Note: the PDK is modified. The flow below ran on IHP SG13G2 with a modified .lib file, in which the cells' delays, pin capacitances and power were randomly rescaled. The results are therefore not those of the original IHP SG13G2. The other PDK files (.lef, .gds, wire RC) are unchanged.

--- src/rtl/bw_clk_cclk_scan_seq_pkg.sv ---
// Shared types and helpers for the cclk scan-chain sequencer.
// Latency: n/a (declarations only).
// Backpressure: n/a.
package bw_clk_scan_pkg;

  // Sequencer phases: waiting for a word, driving it onto the chain,
  // and waiting for the chain's tail bits to return.
  typedef enum logic [1:0] {
    IDLE  = 2'd0,
    SHIFT = 2'd1,
    DRAIN = 2'd2
  } scan_state_e;

  // The cycle counter must reach WIDTH+DLY-1 without wrapping.
  function automatic int cnt_width(input int width, input int dly);
    return $clog2(width + dly + 1);
  endfunction

endpackage

--- src/rtl/bw_clk_cclk_scan_seq_if.sv ---
// Load/capture handshake plus serial chain pins of the scan sequencer.
// Latency: n/a (wiring only).
// Backpressure: load_vld must be held by the source until load_rdy.
interface bw_clk_cclk_scan_seq_if #(
  parameter int WIDTH = 16
);
  logic             load_vld;
  logic [WIDTH-1:0] load_data;
  logic             load_rdy;
  logic             sd;
  logic             scan_en;
  logic             so;
  logic             cap_vld;
  logic [WIDTH-1:0] cap_data;

  // Sequencer side.
  modport master (
    input  load_vld, load_data, so,
    output load_rdy, sd, scan_en, cap_vld, cap_data
  );

  // Word source / capture sink / chain side.
  modport slave (
    output load_vld, load_data, so,
    input  load_rdy, sd, scan_en, cap_vld, cap_data
  );
endinterface

--- src/rtl/bw_clk_cclk_scan_seq_shreg.sv ---
// Parameterised right-shift register with parallel load and serial-in at the MSB.
// Latency: one cycle per load or shift.
// Backpressure: none; load has priority over shift_en.
module bw_clk_scan_shreg #(
  parameter int WIDTH = 16
) (
  input  logic             ck,
  input  logic             rst,
  input  logic             load,
  input  logic [WIDTH-1:0] load_data,
  input  logic             shift_en,
  input  logic             sin,
  output logic [WIDTH-1:0] q
);

  // Parallel load wins; otherwise move one place toward bit 0, filling from sin.
  always_ff @(posedge ck or posedge rst) begin
    if (rst) begin
      q <= '0;
    end else if (load) begin
      q <= load_data;
    end else if (shift_en) begin
      q <= {sin, q[WIDTH-1:1]};
    end
  end

endmodule

--- src/rtl/bw_clk_cclk_scan_seq.sv ---
// Shifts a parallel word LSB-first onto sd and captures the same number of bits from so after DLY cycles.
// Latency: accept to cap_vld is WIDTH+DLY+1 cycles; one word per WIDTH+DLY+1 cycles.
// Backpressure: load_rdy low outside IDLE; load_vld is ignored (not queued) while busy.
module bw_clk_cclk_scan_seq
  import bw_clk_scan_pkg::*;
#(
  parameter int WIDTH = 16,
  parameter int DLY   = 1
) (
  input logic                   ck,
  input logic                   rst,
  bw_clk_cclk_scan_seq_if.master bus
);

  localparam int             CW         = cnt_width(WIDTH, DLY);
  localparam logic [CW-1:0] LAST_SHIFT = CW'(WIDTH - 1);
  localparam logic [CW-1:0] CAP_FIRST  = CW'(DLY);
  localparam logic [CW-1:0] LAST       = CW'(WIDTH + DLY - 1);

  scan_state_e      state_q;
  scan_state_e      state_d;
  logic [CW-1:0]    cnt_q;
  logic             accept;
  logic             shift_en;
  logic             cap_en;
  logic             cap_last;
  logic [WIDTH-1:0] out_q;
  logic [WIDTH-1:0] in_q;
  logic             unused_bits;

  // Next-state and per-cycle strobes; the counter alone decides phase lengths.
  always_comb begin
    state_d  = state_q;
    accept   = 1'b0;
    shift_en = 1'b0;
    cap_en   = 1'b0;
    cap_last = 1'b0;
    case (state_q)
      IDLE: begin
        if (bus.load_vld && bus.load_rdy) begin
          accept  = 1'b1;
          state_d = SHIFT;
        end
      end
      SHIFT: begin
        shift_en = 1'b1;
        cap_en   = (cnt_q >= CAP_FIRST);
        if (cnt_q == LAST_SHIFT) begin
          state_d = DRAIN;
        end
      end
      DRAIN: begin
        cap_en   = (cnt_q >= CAP_FIRST);
        cap_last = (cnt_q == LAST);
        if (cnt_q == LAST) begin
          state_d = IDLE;
        end
      end
      default: state_d = IDLE;
    endcase
  end

  // FSM state register.
  always_ff @(posedge ck or posedge rst) begin
    if (rst) begin
      state_q <= IDLE;
    end else begin
      state_q <= state_d;
    end
  end

  // Cycles since SHIFT entry; holds at the final drain count rather than wrapping.
  always_ff @(posedge ck or posedge rst) begin
    if (rst) begin
      cnt_q <= '0;
    end else if (accept) begin
      cnt_q <= '0;
    end else if ((state_q != IDLE) && (cnt_q != LAST)) begin
      cnt_q <= cnt_q + CW'(1);
    end
  end

  // Status outputs are registered from the next state so they line up with it;
  // the captured word is frozen on the last capture edge and held until the next one.
  always_ff @(posedge ck or posedge rst) begin
    if (rst) begin
      bus.load_rdy <= 1'b1;
      bus.scan_en  <= 1'b0;
      bus.cap_vld  <= 1'b0;
      bus.cap_data <= '0;
    end else begin
      bus.load_rdy <= (state_d == IDLE);
      bus.scan_en  <= (state_d != IDLE);
      bus.cap_vld  <= cap_last;
      if (cap_last) begin
        bus.cap_data <= {bus.so, in_q[WIDTH-1:1]};
      end
    end
  end

  // Out-shifter: zeros fill from the top, so sd is naturally 0 in DRAIN and IDLE.
  bw_clk_scan_shreg #(.WIDTH(WIDTH)) u_out_sr (
    .ck        (ck),
    .rst       (rst),
    .load      (accept),
    .load_data (bus.load_data),
    .shift_en  (shift_en),
    .sin       (1'b0),
    .q         (out_q)
  );

  // In-shifter: chain bits enter at the MSB so the first returned bit ends at bit 0.
  bw_clk_scan_shreg #(.WIDTH(WIDTH)) u_in_sr (
    .ck        (ck),
    .rst       (rst),
    .load      (1'b0),
    .load_data ({WIDTH{1'b0}}),
    .shift_en  (cap_en),
    .sin       (bus.so),
    .q         (in_q)
  );

  assign bus.sd = out_q[0];

  // Upper out-shifter bits only feed the shift; in_q[0] is dropped by the final merge with so.
  assign unused_bits = ^{out_q[WIDTH-1:1], in_q[0]};

endmodule

--- src/flat_wrapper.sv ---
// flat-port wrapper written by rule: the top's interface ports become plain ports
module bw_clk_cclk_scan_seq_flat import bw_clk_scan_pkg::*;
#(
  parameter int WIDTH = 16,
  parameter int DLY   = 1
)
  (ck, rst, bus_load_vld, bus_load_data, bus_so, bus_load_rdy, bus_sd, bus_scan_en, bus_cap_vld, bus_cap_data);
  bw_clk_cclk_scan_seq_if #(.WIDTH(WIDTH)) bus_i ();
  input logic ck;
  input logic rst;
  input wire logic [$bits(bus_i.load_vld)-1:0] bus_load_vld;
  input wire logic [$bits(bus_i.load_data)-1:0] bus_load_data;
  input wire logic [$bits(bus_i.so)-1:0] bus_so;
  output wire logic [$bits(bus_i.load_rdy)-1:0] bus_load_rdy;
  output wire logic [$bits(bus_i.sd)-1:0] bus_sd;
  output wire logic [$bits(bus_i.scan_en)-1:0] bus_scan_en;
  output wire logic [$bits(bus_i.cap_vld)-1:0] bus_cap_vld;
  output wire logic [$bits(bus_i.cap_data)-1:0] bus_cap_data;
  assign bus_i.load_vld = bus_load_vld;
  assign bus_i.load_data = bus_load_data;
  assign bus_i.so = bus_so;
  assign bus_load_rdy = bus_i.load_rdy;
  assign bus_sd = bus_i.sd;
  assign bus_scan_en = bus_i.scan_en;
  assign bus_cap_vld = bus_i.cap_vld;
  assign bus_cap_data = bus_i.cap_data;
  bw_clk_cclk_scan_seq #(.WIDTH(WIDTH), .DLY(DLY)) u_core (.ck(ck), .rst(rst), .bus(bus_i));
endmodule
--- config.mk ---
export PLATFORM = ihp-sg13g2
export DESIGN_NAME = bw_clk_cclk_scan_seq_flat
export DESIGN_NICKNAME = d
export VERILOG_FILES = /design/src/rtl/bw_clk_cclk_scan_seq_pkg.sv /design/src/rtl/bw_clk_cclk_scan_seq_if.sv /design/src/rtl/bw_clk_cclk_scan_seq_shreg.sv /design/src/rtl/bw_clk_cclk_scan_seq.sv /design/src/flat_wrapper.sv
export SDC_FILE = /design/constraint.sdc
export NUM_CORES = 1
export LEC_CHECK = 0
export BUFFER_PORTS_ARGS = -buffer_cell sg13g2_buf_1
export CORE_ASPECT_RATIO = 0.7
export CORE_MARGIN = 20
export CORE_UTILIZATION = 40
export DETAILED_ROUTE_END_ITERATION = 16
export GPL_TIMING_DRIVEN = 0
export LIB_FILES = /design/modified/sg13g2_stdcell_typ_1p20V_25C.lib
export SKIP_CTS_REPAIR_TIMING = 1
export SYNTH_ARGS = -nofsm -noshare
export SYNTH_HDL_FRONTEND = slang
export SYNTH_SLANG_ARGS = --single-unit
export TNS_END_PERCENT = 30
--- constraint.sdc ---
create_clock -name ck -period 2.3 [get_ports ck]
set_input_delay 0.23 -clock ck [delete_from_list [all_inputs] [get_ports ck]]
set_output_delay 0.23 -clock ck [all_outputs]
set_load 0.05 [all_outputs]
--- ihp-sg13g2_excerpts/config.mk ---
# Excerpt of ihp-sg13g2/config.mk
# The design's config.mk overrides what is set with ?=.
export DONT_USE_CELLS += \
sg13g2_lgcp_1 \
sg13g2_sighold \
sg13g2_slgcp_1 \
sg13g2_dfrbp_2
export IO_PLACER_V ?= Metal2
export IO_PLACER_H ?= Metal3
export MIN_ROUTING_LAYER    ?= Metal2
export MAX_ROUTING_LAYER    ?= Metal5
--- ihp-sg13g2_excerpts/tech.lef ---
# Excerpt of ihp-sg13g2/lef/sg13g2_tech.lef
LAYER Metal1
  TYPE ROUTING ;
  DIRECTION HORIZONTAL ;
  PITCH 0.42 ;
  WIDTH 0.16 ;
END Metal1
LAYER Metal2
  TYPE ROUTING ;
  DIRECTION VERTICAL ;
  PITCH 0.48 ;
  WIDTH 0.20 ;
END Metal2
LAYER Metal3
  TYPE ROUTING ;
  DIRECTION HORIZONTAL ;
  PITCH 0.42 ;
  WIDTH 0.20 ;
END Metal3
LAYER Metal4
  TYPE ROUTING ;
  DIRECTION VERTICAL ;
  PITCH 0.48 ;
  WIDTH 0.20 ;
END Metal4
LAYER Metal5
  TYPE ROUTING ;
  DIRECTION HORIZONTAL ;
  PITCH 0.42 ;
  WIDTH 0.20 ;
END Metal5
# Excerpt of ihp-sg13g2/lef/sg13g2_stdcell.lef
SITE CoreSite
  CLASS CORE ;
  SIZE 0.48 BY 3.78 ;
END CoreSite
--- ihp-sg13g2_excerpts/setRC.tcl ---
# Excerpt of ihp-sg13g2/setRC.tcl
# Resistance in kohm and capacitance in pF, per um of wire. Final timing uses extracted values instead.
set_layer_rc -layer Metal2 -resistance 2.53519E-03 -capacitance 1.69121E-04
set_layer_rc -layer Metal3 -resistance 1.54329E-03 -capacitance 1.82832E-04
set_layer_rc -layer Metal4 -resistance 6.31424E-04 -capacitance 1.66454E-04
set_layer_rc -layer Metal5 -resistance 6.84051E-04 -capacitance 8.57431E-05
set_wire_rc -signal -resistance 2.07259E-03 -capacitance 1.73072E-04
set_wire_rc -clock -resistance 2.48603E-03 -capacitance 1.44812E-04
--- ihp-sg13g2_excerpts/modified/cells.lib ---
/* modified .lib: these are not the original PDK's values */
/* Excerpt of the modified library that the flow read. It holds, for a selection of cell families,
   the type with the most instances after synthesis (run 1). It also covers part of the worst setup
   path after synthesis (run 1). Some of that path's arcs have their delay table, with only the
   index points near the path's slews and loads. Of an arc's conditions, only those that set its
   delay on the path are kept. The other tables are samples, cut to their first index points.
   Everything else is left out. */
/* /design/modified/sg13g2_stdcell_typ_1p20V_25C.lib (modified) */
library (sg13g2_stdcell_typ_1p20V_25C) {
  delay_model : table_lookup;
  capacitive_load_unit (1,pf);
  leakage_power_unit : "1pW";
  time_unit : "1ns";
  voltage_unit : "1V";
  nom_voltage : 1.2;
  power_lut_template (POWER_7x7ds1) {
    variable_1 : input_transition_time;
    variable_2 : total_output_net_capacitance;
  }
  lu_table_template (TIMING_DELAY_7x7ds1) {
    variable_1 : input_net_transition;
    variable_2 : total_output_net_capacitance;
  }
  power_lut_template (passive_POWER_7x1ds1) {
    variable_1 : input_transition_time;
  }
  cell (sg13g2_a22oi_1) {
    area : 10.8486;
    cell_leakage_power : 211.075;
    pin (Y) {
      direction : "output";
      function : "!((A1*A2)+(B1*B2))";
      timing () {
        related_pin : "A1";
        timing_sense : negative_unate;
        timing_type : combinational;
        cell_rise (TIMING_DELAY_7x7ds1) {
          index_1 ("0.0186, 0.0966, 0.174");
          index_2 ("0.001, 0.0234");
          values ( \
            "0.0713794, 0.244926", \
            "0.108277, 0.28889", \
            "0.130219, 0.325484" \
          );
        }
      }
    }
    pin (A1) {
      direction : "input";
      capacitance : 0.00397262;
      rise_capacitance : 0.00394313;
      fall_capacitance : 0.00400211;
    }
    pin (A2) {
      direction : "input";
      capacitance : 0.00396248;
      rise_capacitance : 0.00402824;
      fall_capacitance : 0.00389674;
    }
    pin (B1) {
      direction : "input";
      capacitance : 0.00388847;
      rise_capacitance : 0.00406406;
      fall_capacitance : 0.0037129;
    }
    pin (B2) {
      direction : "input";
      capacitance : 0.0038597;
      rise_capacitance : 0.00394085;
      fall_capacitance : 0.00377856;
    }
  }
  cell (sg13g2_buf_1) {
    area : 7.2576;
    cell_leakage_power : 196.364;
    pin (X) {
      direction : "output";
      function : "A";
    }
    pin (A) {
      direction : "input";
      capacitance : 0.00242183;
      rise_capacitance : 0.00245322;
      fall_capacitance : 0.00239043;
    }
  }
  cell (sg13g2_buf_8) {
    area : 23.5872;
    pin (X) {
      direction : "output";
      function : "A";
      timing () {
        related_pin : "A";
        timing_sense : positive_unate;
        timing_type : combinational;
        cell_rise (TIMING_DELAY_7x7ds1) {
          index_1 ("0.174, 0.3294");
          index_2 ("0.001, 0.1872, 0.312");
          values ( \
            "0.164404, 0.270016, 0.330653", \
            "0.213843, 0.325659, 0.385806" \
          );
        }
      }
    }
    pin (A) {
      direction : "input";
      capacitance : 0.00916538;
      rise_capacitance : 0.00931847;
      fall_capacitance : 0.00901231;
    }
  }
  cell (sg13g2_dfrbpq_1) {
    area : 48.9888;
    cell_leakage_power : 913.824;
    pin (Q) {
      direction : "output";
      function : "IQ";
      timing () {
        related_pin : "CLK";
        timing_sense : non_unate;
        timing_type : rising_edge;
        cell_fall (TIMING_DELAY_7x7ds1) {
          index_1 ("0.0186, 0.0966");
          index_2 ("0.001, 0.0234");
          values ( \
            "0.209828, 0.2844", \
            "0.260976, 0.33572" \
          );
        }
      }
    }
    pin (CLK) {
      direction : "input";
      capacitance : 0.00335131;
      rise_capacitance : 0.00359291;
      fall_capacitance : 0.00306944;
      internal_power () {
        rise_power (passive_POWER_7x1ds1) {
          index_1 ("0.0186, 0.0966");
          values ( \
            "0.0100526, 0.00970106" \
          );
        }
      }
    }
    pin (D) {
      direction : "input";
      capacitance : 0.00171774;
      rise_capacitance : 0.00170553;
      fall_capacitance : 0.00172996;
    }
    pin (RESET_B) {
      direction : "input";
      capacitance : 0.00615486;
      rise_capacitance : 0.00616687;
      fall_capacitance : 0.00614484;
    }
    ff (IQ,IQN) {
      clear : "RESET_B'";
      clocked_on : "CLK";
      next_state : "D";
    }
  }
  cell (sg13g2_inv_1) {
    area : 5.4432;
    cell_leakage_power : 61.7431;
    pin (Y) {
      direction : "output";
      function : "!(A)";
      timing () {
        related_pin : "A";
        timing_sense : negative_unate;
        timing_type : combinational;
        cell_rise (TIMING_DELAY_7x7ds1) {
          index_1 ("0.0186, 0.0966");
          index_2 ("0.001, 0.0234, 0.039");
          values ( \
            "0.0189195, 0.0781051, 0.117886", \
            "0.0366467, 0.117189, 0.158555" \
          );
        }
      }
    }
    pin (A) {
      direction : "input";
      capacitance : 0.00240866;
      rise_capacitance : 0.00245213;
      fall_capacitance : 0.0023652;
    }
  }
  cell (sg13g2_mux2_1) {
    area : 18.144;
    cell_leakage_power : 342.411;
    pin (X) {
      direction : "output";
      function : "(!S*A0)+(S*A1)";
      timing () {
        related_pin : "S";
        timing_sense : negative_unate;
        timing_type : combinational;
        when : "(A0 * !A1)";
        cell_fall (TIMING_DELAY_7x7ds1) {
          index_1 ("0.0186, 0.0966");
          index_2 ("0.001, 0.0234, 0.039");
          values ( \
            "0.202366, 0.298839, 0.351584", \
            "0.251108, 0.347476, 0.400399" \
          );
        }
      }
      internal_power () {
        related_pin : "S";
        rise_power (POWER_7x7ds1) {
          index_1 ("0.0186, 0.0966, 0.174");
          index_2 ("0.001, 0.0234");
          values ( \
            "0.0084414, 0.00879535", \
            "0.00835645, 0.00869246", \
            "0.00832743, 0.0085976" \
          );
        }
      }
    }
    pin (A0) {
      direction : "input";
      capacitance : 0.00264152;
      rise_capacitance : 0.00268186;
      fall_capacitance : 0.00260118;
    }
    pin (A1) {
      direction : "input";
      capacitance : 0.00274038;
      rise_capacitance : 0.00278056;
      fall_capacitance : 0.0027002;
    }
    pin (S) {
      direction : "input";
      capacitance : 0.00479779;
      rise_capacitance : 0.00484176;
      fall_capacitance : 0.00475383;
    }
  }
  cell (sg13g2_nand2_2) {
    area : 10.8864;
    pin (Y) {
      direction : "output";
      function : "!(A*B)";
      timing () {
        related_pin : "B";
        timing_sense : negative_unate;
        timing_type : combinational;
        cell_fall (TIMING_DELAY_7x7ds1) {
          index_1 ("0.0966, 0.174, 0.3294, 0.6408");
          index_2 ("0.001, 0.0468, 0.078");
          values ( \
            "0.0607968, 0.180362, 0.251603", \
            "0.0749699, 0.213805, 0.288273", \
            "0.092684, 0.268711, 0.352118", \
            "0.115698, 0.354549, 0.456953" \
          );
        }
      }
    }
    pin (A) {
      direction : "input";
      capacitance : 0.00469696;
      rise_capacitance : 0.00477474;
      fall_capacitance : 0.00461919;
    }
    pin (B) {
      direction : "input";
      capacitance : 0.00479903;
      rise_capacitance : 0.00499994;
      fall_capacitance : 0.00459812;
    }
  }
  cell (sg13g2_nand2b_1) {
    area : 9.072;
    cell_leakage_power : 135.049;
    pin (Y) {
      direction : "output";
      function : "!(!A_N*B)";
    }
    pin (A_N) {
      direction : "input";
      capacitance : 0.00188343;
      rise_capacitance : 0.00190856;
      fall_capacitance : 0.0018583;
    }
    pin (B) {
      direction : "input";
      capacitance : 0.00254131;
      rise_capacitance : 0.00264072;
      fall_capacitance : 0.00244191;
    }
  }
  cell (sg13g2_nor2_1) {
    area : 7.2576;
    cell_leakage_power : 84.582;
    pin (Y) {
      direction : "output";
      function : "!(A+B)";
    }
    pin (A) {
      direction : "input";
      capacitance : 0.00370963;
      rise_capacitance : 0.00367486;
      fall_capacitance : 0.0037444;
    }
    pin (B) {
      direction : "input";
      capacitance : 0.00356125;
      rise_capacitance : 0.00365118;
      fall_capacitance : 0.00347131;
    }
  }
  cell (sg13g2_nor4_2) {
    area : 21.7728;
    pin (Y) {
      direction : "output";
      function : "!(A+B+C+D)";
      timing () {
        related_pin : "A";
        timing_sense : negative_unate;
        timing_type : combinational;
        cell_rise (TIMING_DELAY_7x7ds1) {
          index_1 ("0.0186, 0.0966, 0.174");
          index_2 ("0.001, 0.0468, 0.078");
          values ( \
            "0.15791, 0.548282, 0.810101", \
            "0.194057, 0.58521, 0.84797", \
            "0.217706, 0.612949, 0.876007" \
          );
        }
      }
    }
    pin (A) {
      direction : "input";
      capacitance : 0.00702583;
      rise_capacitance : 0.00694467;
      fall_capacitance : 0.00710699;
    }
    pin (B) {
      direction : "input";
      capacitance : 0.00697494;
      rise_capacitance : 0.00695377;
      fall_capacitance : 0.00699609;
    }
    pin (C) {
      direction : "input";
      capacitance : 0.00691991;
      rise_capacitance : 0.00695418;
      fall_capacitance : 0.00688564;
    }
    pin (D) {
      direction : "input";
      capacitance : 0.00675144;
      rise_capacitance : 0.00697679;
      fall_capacitance : 0.0065261;
    }
  }
  cell (sg13g2_o21ai_1) {
    area : 9.072;
    cell_leakage_power : 108.91;
    pin (Y) {
      direction : "output";
      function : "!((A1+A2)*B1)";
      timing () {
        related_pin : "A1";
        timing_sense : negative_unate;
        timing_type : combinational;
        cell_rise (TIMING_DELAY_7x7ds1) {
          index_1 ("0.0186, 0.0966");
          index_2 ("0.001, 0.0234, 0.039");
          values ( \
            "0.090236, 0.301896, 0.446828", \
            "0.12872, 0.345643, 0.490957" \
          );
        }
      }
      internal_power () {
        related_pin : "B1";
        rise_power (POWER_7x7ds1) {
          index_1 ("0.0186, 0.0966");
          index_2 ("0.001, 0.0234");
          values ( \
            "0.00163983, 0.00213711", \
            "0.00149133, 0.00190857" \
          );
        }
      }
    }
    pin (A1) {
      direction : "input";
      capacitance : 0.0030344;
      rise_capacitance : 0.00311776;
      fall_capacitance : 0.00295103;
    }
    pin (A2) {
      direction : "input";
      capacitance : 0.00300654;
      rise_capacitance : 0.00317479;
      fall_capacitance : 0.00283829;
    }
    pin (B1) {
      direction : "input";
      capacitance : 0.00288867;
      rise_capacitance : 0.00296966;
      fall_capacitance : 0.00280768;
    }
  }
  cell (sg13g2_or2_1) {
    area : 9.072;
    cell_leakage_power : 134.427;
    pin (X) {
      direction : "output";
      function : "(A+B)";
      timing () {
        related_pin : "A";
        timing_sense : positive_unate;
        timing_type : combinational;
        cell_rise (TIMING_DELAY_7x7ds1) {
          index_1 ("0.0186, 0.0966, 0.174");
          index_2 ("0.001, 0.0234");
          values ( \
            "0.0918777, 0.199416", \
            "0.152455, 0.260846", \
            "0.19152, 0.301328" \
          );
        }
      }
    }
    pin (A) {
      direction : "input";
      capacitance : 0.00316;
      rise_capacitance : 0.0031479;
      fall_capacitance : 0.00317208;
    }
    pin (B) {
      direction : "input";
      capacitance : 0.00294031;
      rise_capacitance : 0.00300667;
      fall_capacitance : 0.00287395;
    }
  }
  cell (sg13g2_xnor2_1) {
    area : 14.5152;
    cell_leakage_power : 233.72;
    pin (Y) {
      direction : "output";
      function : "!(A^B)";
      timing () {
        related_pin : "A";
        timing_sense : non_unate;
        timing_type : combinational;
        cell_rise (TIMING_DELAY_7x7ds1) {
          index_1 ("0.0186, 0.0966, 0.174");
          index_2 ("0.001, 0.0234, 0.039");
          values ( \
            "0.0543961, 0.186415, 0.276347", \
            "0.0819378, 0.218583, 0.308879", \
            "0.0990472, 0.246367, 0.337443" \
          );
        }
      }
    }
    pin (A) {
      direction : "input";
      capacitance : 0.0062964;
      rise_capacitance : 0.00633358;
      fall_capacitance : 0.00625923;
    }
    pin (B) {
      direction : "input";
      capacitance : 0.00569891;
      rise_capacitance : 0.00572276;
      fall_capacitance : 0.00567505;
    }
  }
}
(results with the modified .lib)
; Cells and area after synthesis (run 1), for the excerpt's cell types
[synth_cell_usage]
columns = cell_type, count, total_area_um2
row1 = dfrbpq_1, 57, 2792.4
row2 = mux2_1, 31, 562.5
row3 = o21ai_1, 19, 172.4
row4 = inv_1, 19, 103.4
row5 = a22oi_1, 15, 162.7
row6 = nor2_1, 6, 43.5
row7 = nand2b_1, 4, 36.3
row8 = buf_1, 4, 29.0
row9 = buf_8, 3, 70.8
row10 = xnor2_1, 3, 43.5
row11 = or2_1, 2, 18.1
row12 = nor4_2, 1, 21.8
row13 = nand2_2, 1, 10.9
row14 = types not in the excerpt (12), 18, 185.1
row15 = total, 183, 4252.4

; Cell delays on the worst setup path before layout (run 1)
; No wires, ideal clock.
[synth_path_start]
path_kind = flip-flop to flip-flop
launch_clk_at_ns = 0.0000
[synth_arcs]
columns = cell_type, arc, edge_in_out, input_transition_ns, fanout, output_load_pF, arc_delay_ns
row1 = dfrbpq_1, CLK -> Q, rise -> fall, 0.0000, 5, 0.0176, 0.2530
row2 = nor4_2, A -> Y, fall -> rise, 0.0846, 3, 0.0118, 0.2804
row3 = nand2_2, B -> Y, rise -> fall, 0.2321, 2, 0.0091, 0.1086
row4 = nor2_2, B -> Y, fall -> rise, 0.0674, 8, 0.0432, 0.2543
row5 = buf_8, A -> X, rise -> rise, 0.2766, 10, 0.0453, 0.2231
row6 = mux2_1, S -> X, rise -> fall, 0.0647, 1, 0.0017, 0.2343
[synth_capture]
t_arrival_ns = 1.3538
required_time_ns = 2.1216
path_slack_ns = 0.7678

(results with the modified .lib)
==> results of run 1 <==
==> power groups by stage <==
stage	combinational [uW]	sequential [uW]	clock [uW]
finish	765	1780	1170
global route	845	1810	1230
CTS	771	1790	1180
detailed placement	768	1800	0
global placement	730	1800	0
floorplan	575	1810	0
==> worst paths after layout <==
path | startpoint | to | slack [ns] | cells after the start
worst min register to register | u_core.u_out_sr.q[9] | u_core.u_out_sr.q[9] | 0.41 | 2
worst min-delay path | bus_load_data[9] | u_core.u_out_sr.q[9] | 0.03 | 3
min in group asynchronous | rst | u_core.u_in_sr.q[8] | 0.24 | 3
worst max register to register | u_core.cnt_q[0] | u_core.bus.cap_data[5] | 0.18 | 6
max in group asynchronous | rst | u_core.u_in_sr.q[15] | 1.16 | 5
worst max-delay path | u_core.cnt_q[0] | u_core.bus.cap_data[5] | 0.18 | 6
==> critical path, delay by kind of cell, from the launching register on <==
kind                   cells  cell delay [ns]
buffers and inverters      2             0.52
flip-flops                 1             0.30
multiplexers               1             0.33
AND/OR/NAND/NOR            3             0.80
==> flip-flops by register name (all words and copies together), names as in the netlist <==
register,cells
u_core.bus.cap_data,16
u_core.u_in_sr.q,15
u_core.bus.scan_en,1
u_core.bus.load_rdy,1
u_core.state_q,2
u_core.cnt_q,5
u_core.u_out_sr.q,16
u_core.bus.cap_vld,1
==> logic make-up (layout without fill, tap and decap cells) <==
kind of cell | count (synthesis) | after routing | synth area share [%]
xor+xnor | 4 | 4 | 1.37
flops | 57 | 57 | 65.7
buf+inv | 27 | 107 | 4.99
simple gates | 27 | 27 | 6.02
compound gates | 37 | 37 | 8.73
mux | 31 | 31 | 13.2
==> metal layers <==
metal / GRT usage (%) / vias up / part of all wire, %
Metal1: - / 835 / -
Metal3: 8.12 / 2 / 46
Metal5: 0 / - / 0
Metal2: 11.4 / 630 / 53
Metal4: 0 / 0 / 0.062
==> through the flow <==
step	utilization [%]	setup slack [ns]
6_report	50.5	0.184
5_1_grt	50.5	0.0349
4_1_cts	50.4	0.131
3_5_place_dp	45.5	0.154
3_3_place_gp	44.4	0.164
2_1_floorplan	-	0.601
==> cells in the final DEF, fill, tap and decap left out, drive strengths merged, types with 2 or more instances in the layout <==
master  Yosys  layout
buf         8      87
dfrbpq     57      57
mux2       31      31
inv        19      19
o21ai      19      19
a22oi      15      15
nor2        7       7
nand2b      5       5
nand2       5       5
nor3        4       4
xnor2       3       3
nor2b       2       2
or2         2       2
a21o        2       2
==> layout make-up <==
class,count,area share (%)
Clock buffer,24,9.56
Timing Repair Buffer,56,8.05
Multi-Input combinational cell,99,24.2
Buffer,8,2.11
Inverter,19,2.00
Sequential cell,57,54.1
==> impl_metrics.ini, run 1 <==
[status]
status = finished, violations left
violations = fanout limit

[detailed_routing]
wl_per_cell_um = 24.4
wirelength_mm = 6.41
route.metal4.wl_um = 4
num_vias = 1467
drtPass1Iterations = 4
drc = 0
vias_per_cell = 5.58
wl_metal2_mm = 3.42
antenna_left = 0
drt_iter0_drc = 80
wl_metal3_mm = 2.98

[worst_setup_path]
critPathLaunchType = register
slowest_delay_ns = 0.34
cp.arrival_ns = 2.45
cp_slowest_cell = nor4_2
critical_path.max_fanout = 8
endpoint_kind = register
path_class = register to register
crit_chain = nor4_2, nand2_2, nor2_2, buf_8, buf_1, mux2_1
worstPathRequired_ns = 2.63

[yosys]
synth_area_leader_cell = dfrbpq_1
synth_area_um2 = 4250
syn_nets = 203
synth_area_leaders = dfrbpq_1, mux2_1, o21ai_1
yosysWarnings = 1
ys_types = 25
synth.most_common_cell = dfrbpq_1
avgSynthCellArea_um2 = 23.2
seq_area_frac_synth_pct = 65.7
synth_commonest_cells = dfrbpq_1, mux2_1, inv_1, o21ai_1, a22oi_1
yosys_most_used_dff = dfrbpq_1
syn_inst = 183
ys_seq_elements = 57
yosysTopAreaCellShare_pct = 65.7

[floorplanning]
coreArea_um2 = 10200
die_w_um = 163
n_tap_cell = 0
num_rows = 22
die_y_um = 126
io_pins = 40
start_util_pct = 41.6
fp.dieArea_um2 = 20600

[timing]
finalHoldViolCount = 0
rsz0062_at_grt = no
slew_violations = 0
max_slew_margin_pct = 82.0
drv_fanout = 1
max_freq_mhz = 473
setup_viol = 0
tightestPinTransition_ns = 0.451
tns_ns = 0
fin_skew_ns = 0.00365
fin_crit_sh_pct = 92.0
worst_hold_slack_ns = 0.0321
final.min_clock_period_ns = 2.12

[power]
pwr-share-clk_pct = 31.4
internal_power_uw = 2900
peakVddDrop_mv = 5.79
pwr-share-comb_pct = 20.6
p_total_uw = 3710
switchingPower_uw = 808
p_leak_uw = 0.598
powerDensity_nw_per_um2 = 719
p_sw_share_pct = 21.8
power.share.sequential_pct = 48.0

[clock_network]
cts_root_buffer = buf_4
cts_tree = done
clk_pin_slew_ns = 0.05
cts_sinks = 57
cts_max_level = 4
cts_max_path_buffers = 2
numCtsBuffers = 17
clock_latency_ns = 0.49

[global_routing]
grt_pass1_vias = 1682
grt_usage_pct = 4.79
gr-total-overflow = 0
grt_pass1_wl_mm = 10.5
grt_max_degree = 17
antenna_found_initial = 0

[cells_and_area]
syn_to_final_growth_pct = 21.4
layout-drive-gt1-share_pct = 12.9
seq_area_um2 = 2790
layout.nets = 278
fin_cells = 263
final_area_um2 = 5160
multiInputGateArea_um2 = 1250
antennaDiodeCount = 0
fillCellCount = 572

[placement]
place_area_um2 = 4650
place_congestion = 0.473
dp_hpwl_mm = 4.88
io_buffer_count = 39
dp.cells = 238

[run]
max-cap-violations = 0

[min_path]
hold_class = input port to register
No activity file was read; power rests on OpenSTA's default activity.
==> run 2, diff against run 1 <==
--- a/config.mk
+++ b/config.mk
@@ -10,10 +10,12 @@
 export CORE_MARGIN = 20
 export CORE_UTILIZATION = 40
 export DETAILED_ROUTE_END_ITERATION = 16
+export GPL_ROUTABILITY_DRIVEN = 0
 export GPL_TIMING_DRIVEN = 0
 export LIB_FILES = /design/modified/sg13g2_stdcell_typ_1p20V_25C.lib
 export SKIP_CTS_REPAIR_TIMING = 1
 export SYNTH_ARGS = -nofsm -noshare
 export SYNTH_HDL_FRONTEND = slang
+export SYNTH_HIERARCHICAL = 1
 export SYNTH_SLANG_ARGS = --single-unit
 export TNS_END_PERCENT = 30
(results with the modified .lib)
==> run 2 against run 1 <==
The run still ends with fanout limit unresolved. Setup slack worse by 0.034 ns. Via count increased by 8.7%. Sequential share of layout area decreased by 8.9 points. Count of clock-buffer cells in the layout stayed put. Largest power group unchanged.
==> impl_metrics.ini, run 2 <==
[placement]
place_area_um2 = 5440
io_buffer_count = 39
dp_hpwl_mm = 5.35

[detailed_routing]
antenna_left = 0
route.metal4.wl_um = 24
wl_per_cell_um = 25.1
vias_per_cell = 5.41
num_vias = 1595
drt_iter0_drc = 56
wirelength_mm = 7.41
drc = 0
wl_metal3_mm = 3.52
wl_metal2_mm = 3.86
drtPass1Iterations = 4

[cells_and_area]
syn_to_final_growth_pct = 24.9
fillCellCount = 609
reg_top3 = u_core/bus.cap_data (16), u_core/u_out_sr/q (16), u_core/u_in_sr/q (15)
antennaDiodeCount = 0
final_cell_mix = mux2_1, dfrbpq_1, buf_1
postLayoutCoreUtil_pct = 53.7
seq_area_um2 = 2790
layout-drive-gt1-share_pct = 18.6
final_common_cell = mux2_1
final_area_um2 = 6180
layout.nets = 310
multiInputGateArea_um2 = 1790

[yosys]
synth_area_um2 = 4950
syn_inst = 187
avgSynthCellArea_um2 = 26.5
yosysWarnings = 6

[worst_setup_path]
ff2ff_path_depth = 8
rr_startpoint = u_core/state_q[0]
endpoint_kind = register
critPathLaunchType = register
path_class = register to register
cp.arrival_ns = 2.48
critical_path.max_fanout = 8
worstPathRequired_ns = 2.63
reg2reg_to = u_core/u_out_sr/q[4]
rrSetupSlack_ns = 0.15

[timing]
tightestPinTransition_ns = 0.424
rsz0062_at_grt = no
max_freq_mhz = 465
setup_viol = 0
final.min_clock_period_ns = 2.15
fin_crit_sh_pct = 93.5
slew_violations = 0
fin_skew_ns = 0.00350
drv_fanout = 1
finalHoldViolCount = 0
tns_ns = 0
worst_hold_slack_ns = 0.0262
max_slew_margin_pct = 83.1

[clock_network]
numCtsBuffers = 17
clock_latency_ns = 0.49
cts_sinks = 57
cts_tree = done
cts_max_level = 4
cts_root_buffer = buf_4
cts_max_path_buffers = 2
clk_pin_slew_ns = 0.05

[power]
peakVddDrop_mv = 6.73
powerDensity_nw_per_um2 = 669
p_leak_uw = 0.658
p_total_uw = 4130

[floorplanning]
fp.dieArea_um2 = 23000
die_y_um = 133
n_tap_cell = 0
num_rows = 23
io_pins = 40
start_util_pct = 43.0
die_w_um = 173
coreArea_um2 = 11500

[min_path]
whs_path_depth = 2
holdPathEnd = u_core/u_out_sr/q[0]
holdCritStartpoint = bus_load_data[0]
hold_class = input port to register

[run]
max-cap-violations = 0

[global_routing]
antenna_found_initial = 0
grt_usage_pct = 4.53
grt_pass1_wl_mm = 11.2
grt_pass1_vias = 1662
gr-total-overflow = 0
grt_max_degree = 17

[status]
violations = fanout limit
status = finished, violations left
==> run 2: per-layer routing <==
metal / global-route usage, % / up-vias / share of wire (%)
Metal2: 10.5 / 680 / 52
Metal3: 7.94 / 11 / 47
Metal5: 0 / - / 0.094
Metal1: - / 901 / -
Metal4: 0 / 3 / 0.32
==> run 2: worst max-delay path by stage <==
stage / startpoint / endpoint / slack [ns]
global route: u_core/state_q[0] / u_core/u_out_sr/q[4] / 0.03
floorplan: u_core/cnt_q[0] / u_core/u_in_sr/q[10] / 0.64
CTS: u_core/cnt_q[0] / u_core/u_in_sr/q[6] / 0.08
finish: u_core/state_q[0] / u_core/u_out_sr/q[4] / 0.15
global placement: u_core/cnt_q[0] / u_core/u_in_sr/q[4] / 0.46
detailed placement: u_core/cnt_q[0] / u_core/u_in_sr/q[6] / 0.11
==> run 2: worst max-delay path, cell delays in order (launching register included) <==
cell and delay (ns):
dfrbpq_1 0.30, nor2_2 0.13, buf_1 0.25, nand2_1 0.18, inv_1 0.13, buf_4 0.21
buf_4 0.17, buf_1 0.29, mux2_1 0.33
==> run 2: cell type report <==
type / instances / area share [%]
tie cells: 17 / 2.00
inverters: 9 / 0.793
plain buffers: 10 / 4.99
repair buffers: 68 / 10.0
flip-flops and latches: 57 / 45.2
clock buffers: 24 / 7.99
multi-input cells: 110 / 29.0
==> run 2: power breakdown <==
part           internal [uW]  switching (uW)  total [uW]
Clock                    854             321        1180
Combinational            769             408        1180
Sequential              1630             147        1780
==> run 2: metrics by stage <==
step	setup slack (ns)	std cells
global placement	0.459	242
CTS	0.0756	279
detailed placement	0.115	255
floorplan	0.639	203
finish	0.150	295
global route	0.0342	295
==> run 3, diff against run 2 <==
--- a/config.mk
+++ b/config.mk
@@ -5,6 +5,7 @@
 export SDC_FILE = /design/constraint.sdc
 export NUM_CORES = 1
 export LEC_CHECK = 0
+export ABC_AREA = 1
 export BUFFER_PORTS_ARGS = -buffer_cell sg13g2_buf_1
 export CORE_ASPECT_RATIO = 0.7
 export CORE_MARGIN = 20
(results with the modified .lib)
==> run 3 against run 2 <==
Die area is 4.8% higher. Highest routed layer is now Metal4. Fmax grew 16%. The flow still finishes with violations (fanout limit). Non-clock buffer count up 13. Hold slack gained 0.022 ns. Via count grew 55%. Clock skew barely moved.
==> impl_metrics.ini, run 3 <==
[floorplanning]
start_util_pct = 42.5
die_y_um = 136
n_tap_cell = 0
io_pins = 40
fp.dieArea_um2 = 24100
num_rows = 24
coreArea_um2 = 12400
die_w_um = 177

[clock_network]
cts_sinks = 57
cts_root_buffer = buf_4
cts_max_level = 4
clk_pin_slew_ns = 0.05
cts_max_path_buffers = 2
numCtsBuffers = 17
clock_latency_ns = 0.49
cts_tree = done

[timing]
fin_crit_sh_pct = 80.8
fin_skew_ns = 0.00303
drv_fanout = 1
rsz0062_at_grt = no
finalHoldViolCount = 0
final.min_clock_period_ns = 1.86
tightestPinTransition_ns = 0.428
max_freq_mhz = 538
max_slew_margin_pct = 82.9
tns_ns = 0
slew_violations = 0
setup_viol = 0

[worst_setup_path]
rrSetupSlack_ns = 0.44
cp_common_cell = inv_1
path_class = register to register
critPathLaunchType = register
reg2reg_to = u_core/u_in_sr/q[12]
cp.arrival_ns = 2.19
endpoint = u_core/u_in_sr/q[12]
critical_path.max_fanout = 8
path_depth = 10
startpoint = u_core/state_q[1]
rr_startpoint = u_core/state_q[1]
crit_family = buffers and inverters
crit_chain = inv_1, nand2_1, inv_1, buf_1, o21ai_1, inv_1, buf_8, buf_1, nand3_1, nand3_1
crit_buf_inv = 6
worstPathRequired_ns = 2.63
ff2ff_path_depth = 10
cp_slowest_cell = buf_1
slowest_delay_ns = 0.31
endpoint_kind = register

[detailed_routing]
drc = 0
antenna_left = 0
wl_per_cell_um = 22.4
num_vias = 2473
wl_metal2_mm = 5.04
route.metal4.wl_um = 187
drt_iter0_drc = 113
drtPass1Iterations = 4
vias_per_cell = 5.45
wl_metal3_mm = 4.97
wirelength_mm = 10.2

[global_routing]
grt_max_degree = 17
grt_usage_pct = 5.96
gr-total-overflow = 0
grt_pass1_vias = 2487
grt_pass1_wl_mm = 15.9
antenna_found_initial = 0

[cells_and_area]
final_common_cell = nand2_1
antennaDiodeCount = 0
final_cell_mix = nand2_1, nand3_1, buf_1
syn_to_final_growth_pct = 25.9
final_area_um2 = 6640
fin_cells = 454
layout-drive-gt1-share_pct = 9.91
fillCellCount = 688
layout.nets = 469
reg_top3 = u_core/bus.cap_data (16), u_core/u_out_sr/q (16), u_core/u_in_sr/q (15)

[status]
violations = fanout limit
status = finished, violations left

[placement]
dp.cells = 413
dp_hpwl_mm = 7.59
place_area_um2 = 5870
io_buffer_count = 39

[yosys]
yosysWarnings = 6
syn_inst = 331
synth_area_um2 = 5270
avgSynthCellArea_um2 = 15.9

[power]
p_leak_uw = 0.690
p_total_uw = 3870
powerDensity_nw_per_um2 = 583
peakVddDrop_mv = 12.8

[run]
max-cap-violations = 0

[min_path]
hold_class = input port to async pin
run 3: changes by cell type in the layout (fill, tap and decap cells not counted), sizes merged, moves of 7 or more:
cell and delta:
tielo +7, nand2 +124, mux2 -79, inv +22, buf +10, nand3 +89
run 3: how the worst min path moves through the flow:
stage / start / endpoint / slack [ns] / cells past startpoint
CTS: bus_load_data[14] / u_core/u_out_sr/q[14] / -0.06 / 3
finish: rst / u_core/u_out_sr/q[9] / 0.05 / 2
detailed placement: u_core/u_in_sr/q[1] / u_core/bus.cap_data[0] / 0.36 / 2
floorplan: u_core/u_in_sr/q[1] / u_core/bus.cap_data[0] / 0.34 / 2
global placement: u_core/u_in_sr/q[1] / u_core/bus.cap_data[0] / 0.35 / 2
global route: rst / u_core/u_out_sr/q[9] / 0.02 / 2
run 3: final cells by class:
type,count,area (um^2),area share [%]
buffer,15,415,6.26
clock buffer,24,494,7.43
inverter,31,212,3.20
multi-input combinational,227,1850,27.8
sequential,57,2790,42.1
tie,24,174,2.62
timing repair buffer,76,706,10.6
run 3: power by group:
| group | internal [uW] | switching (uW) | total [uW] |
|---|---|---|---|
| Combinational | 464 | 513 | 976 |
| Clock | 854 | 329 | 1180 |
| Sequential | 1600 | 113 | 1710 |
| Total | 2920 | 954 | 3870 |
run 3: worst register-to-register path: cells and delay by family (launching register included):
family | cells | stage delay [ns]
DFF | 1 | 0.26
AOI/OAI and AO/OA | 1 | 0.15
buffers and inverters | 6 | 1.02
and+or+nand+nor | 3 | 0.28
run 3: routing by layer:
metal / global-route usage, % / vias up / share of wire (%)
Metal5: 0 / - / 0
Metal4: 0 / 0 / 1.8
Metal3: 10.5 / 40 / 49
Metal2: 13.8 / 1095 / 49
Metal1: - / 1338 / -
run 3: stage by stage:
stage	util (%)	setup WS, ns	hold slack [ns]
after global placement	46.1	0.803	0.351
after floorplan	-	0.912	0.340
after CTS	51.3	0.444	-0.0634
final	53.5	0.442	0.0480
after global routing	53.5	0.273	0.0234
after detailed placement	47.3	0.417	0.356
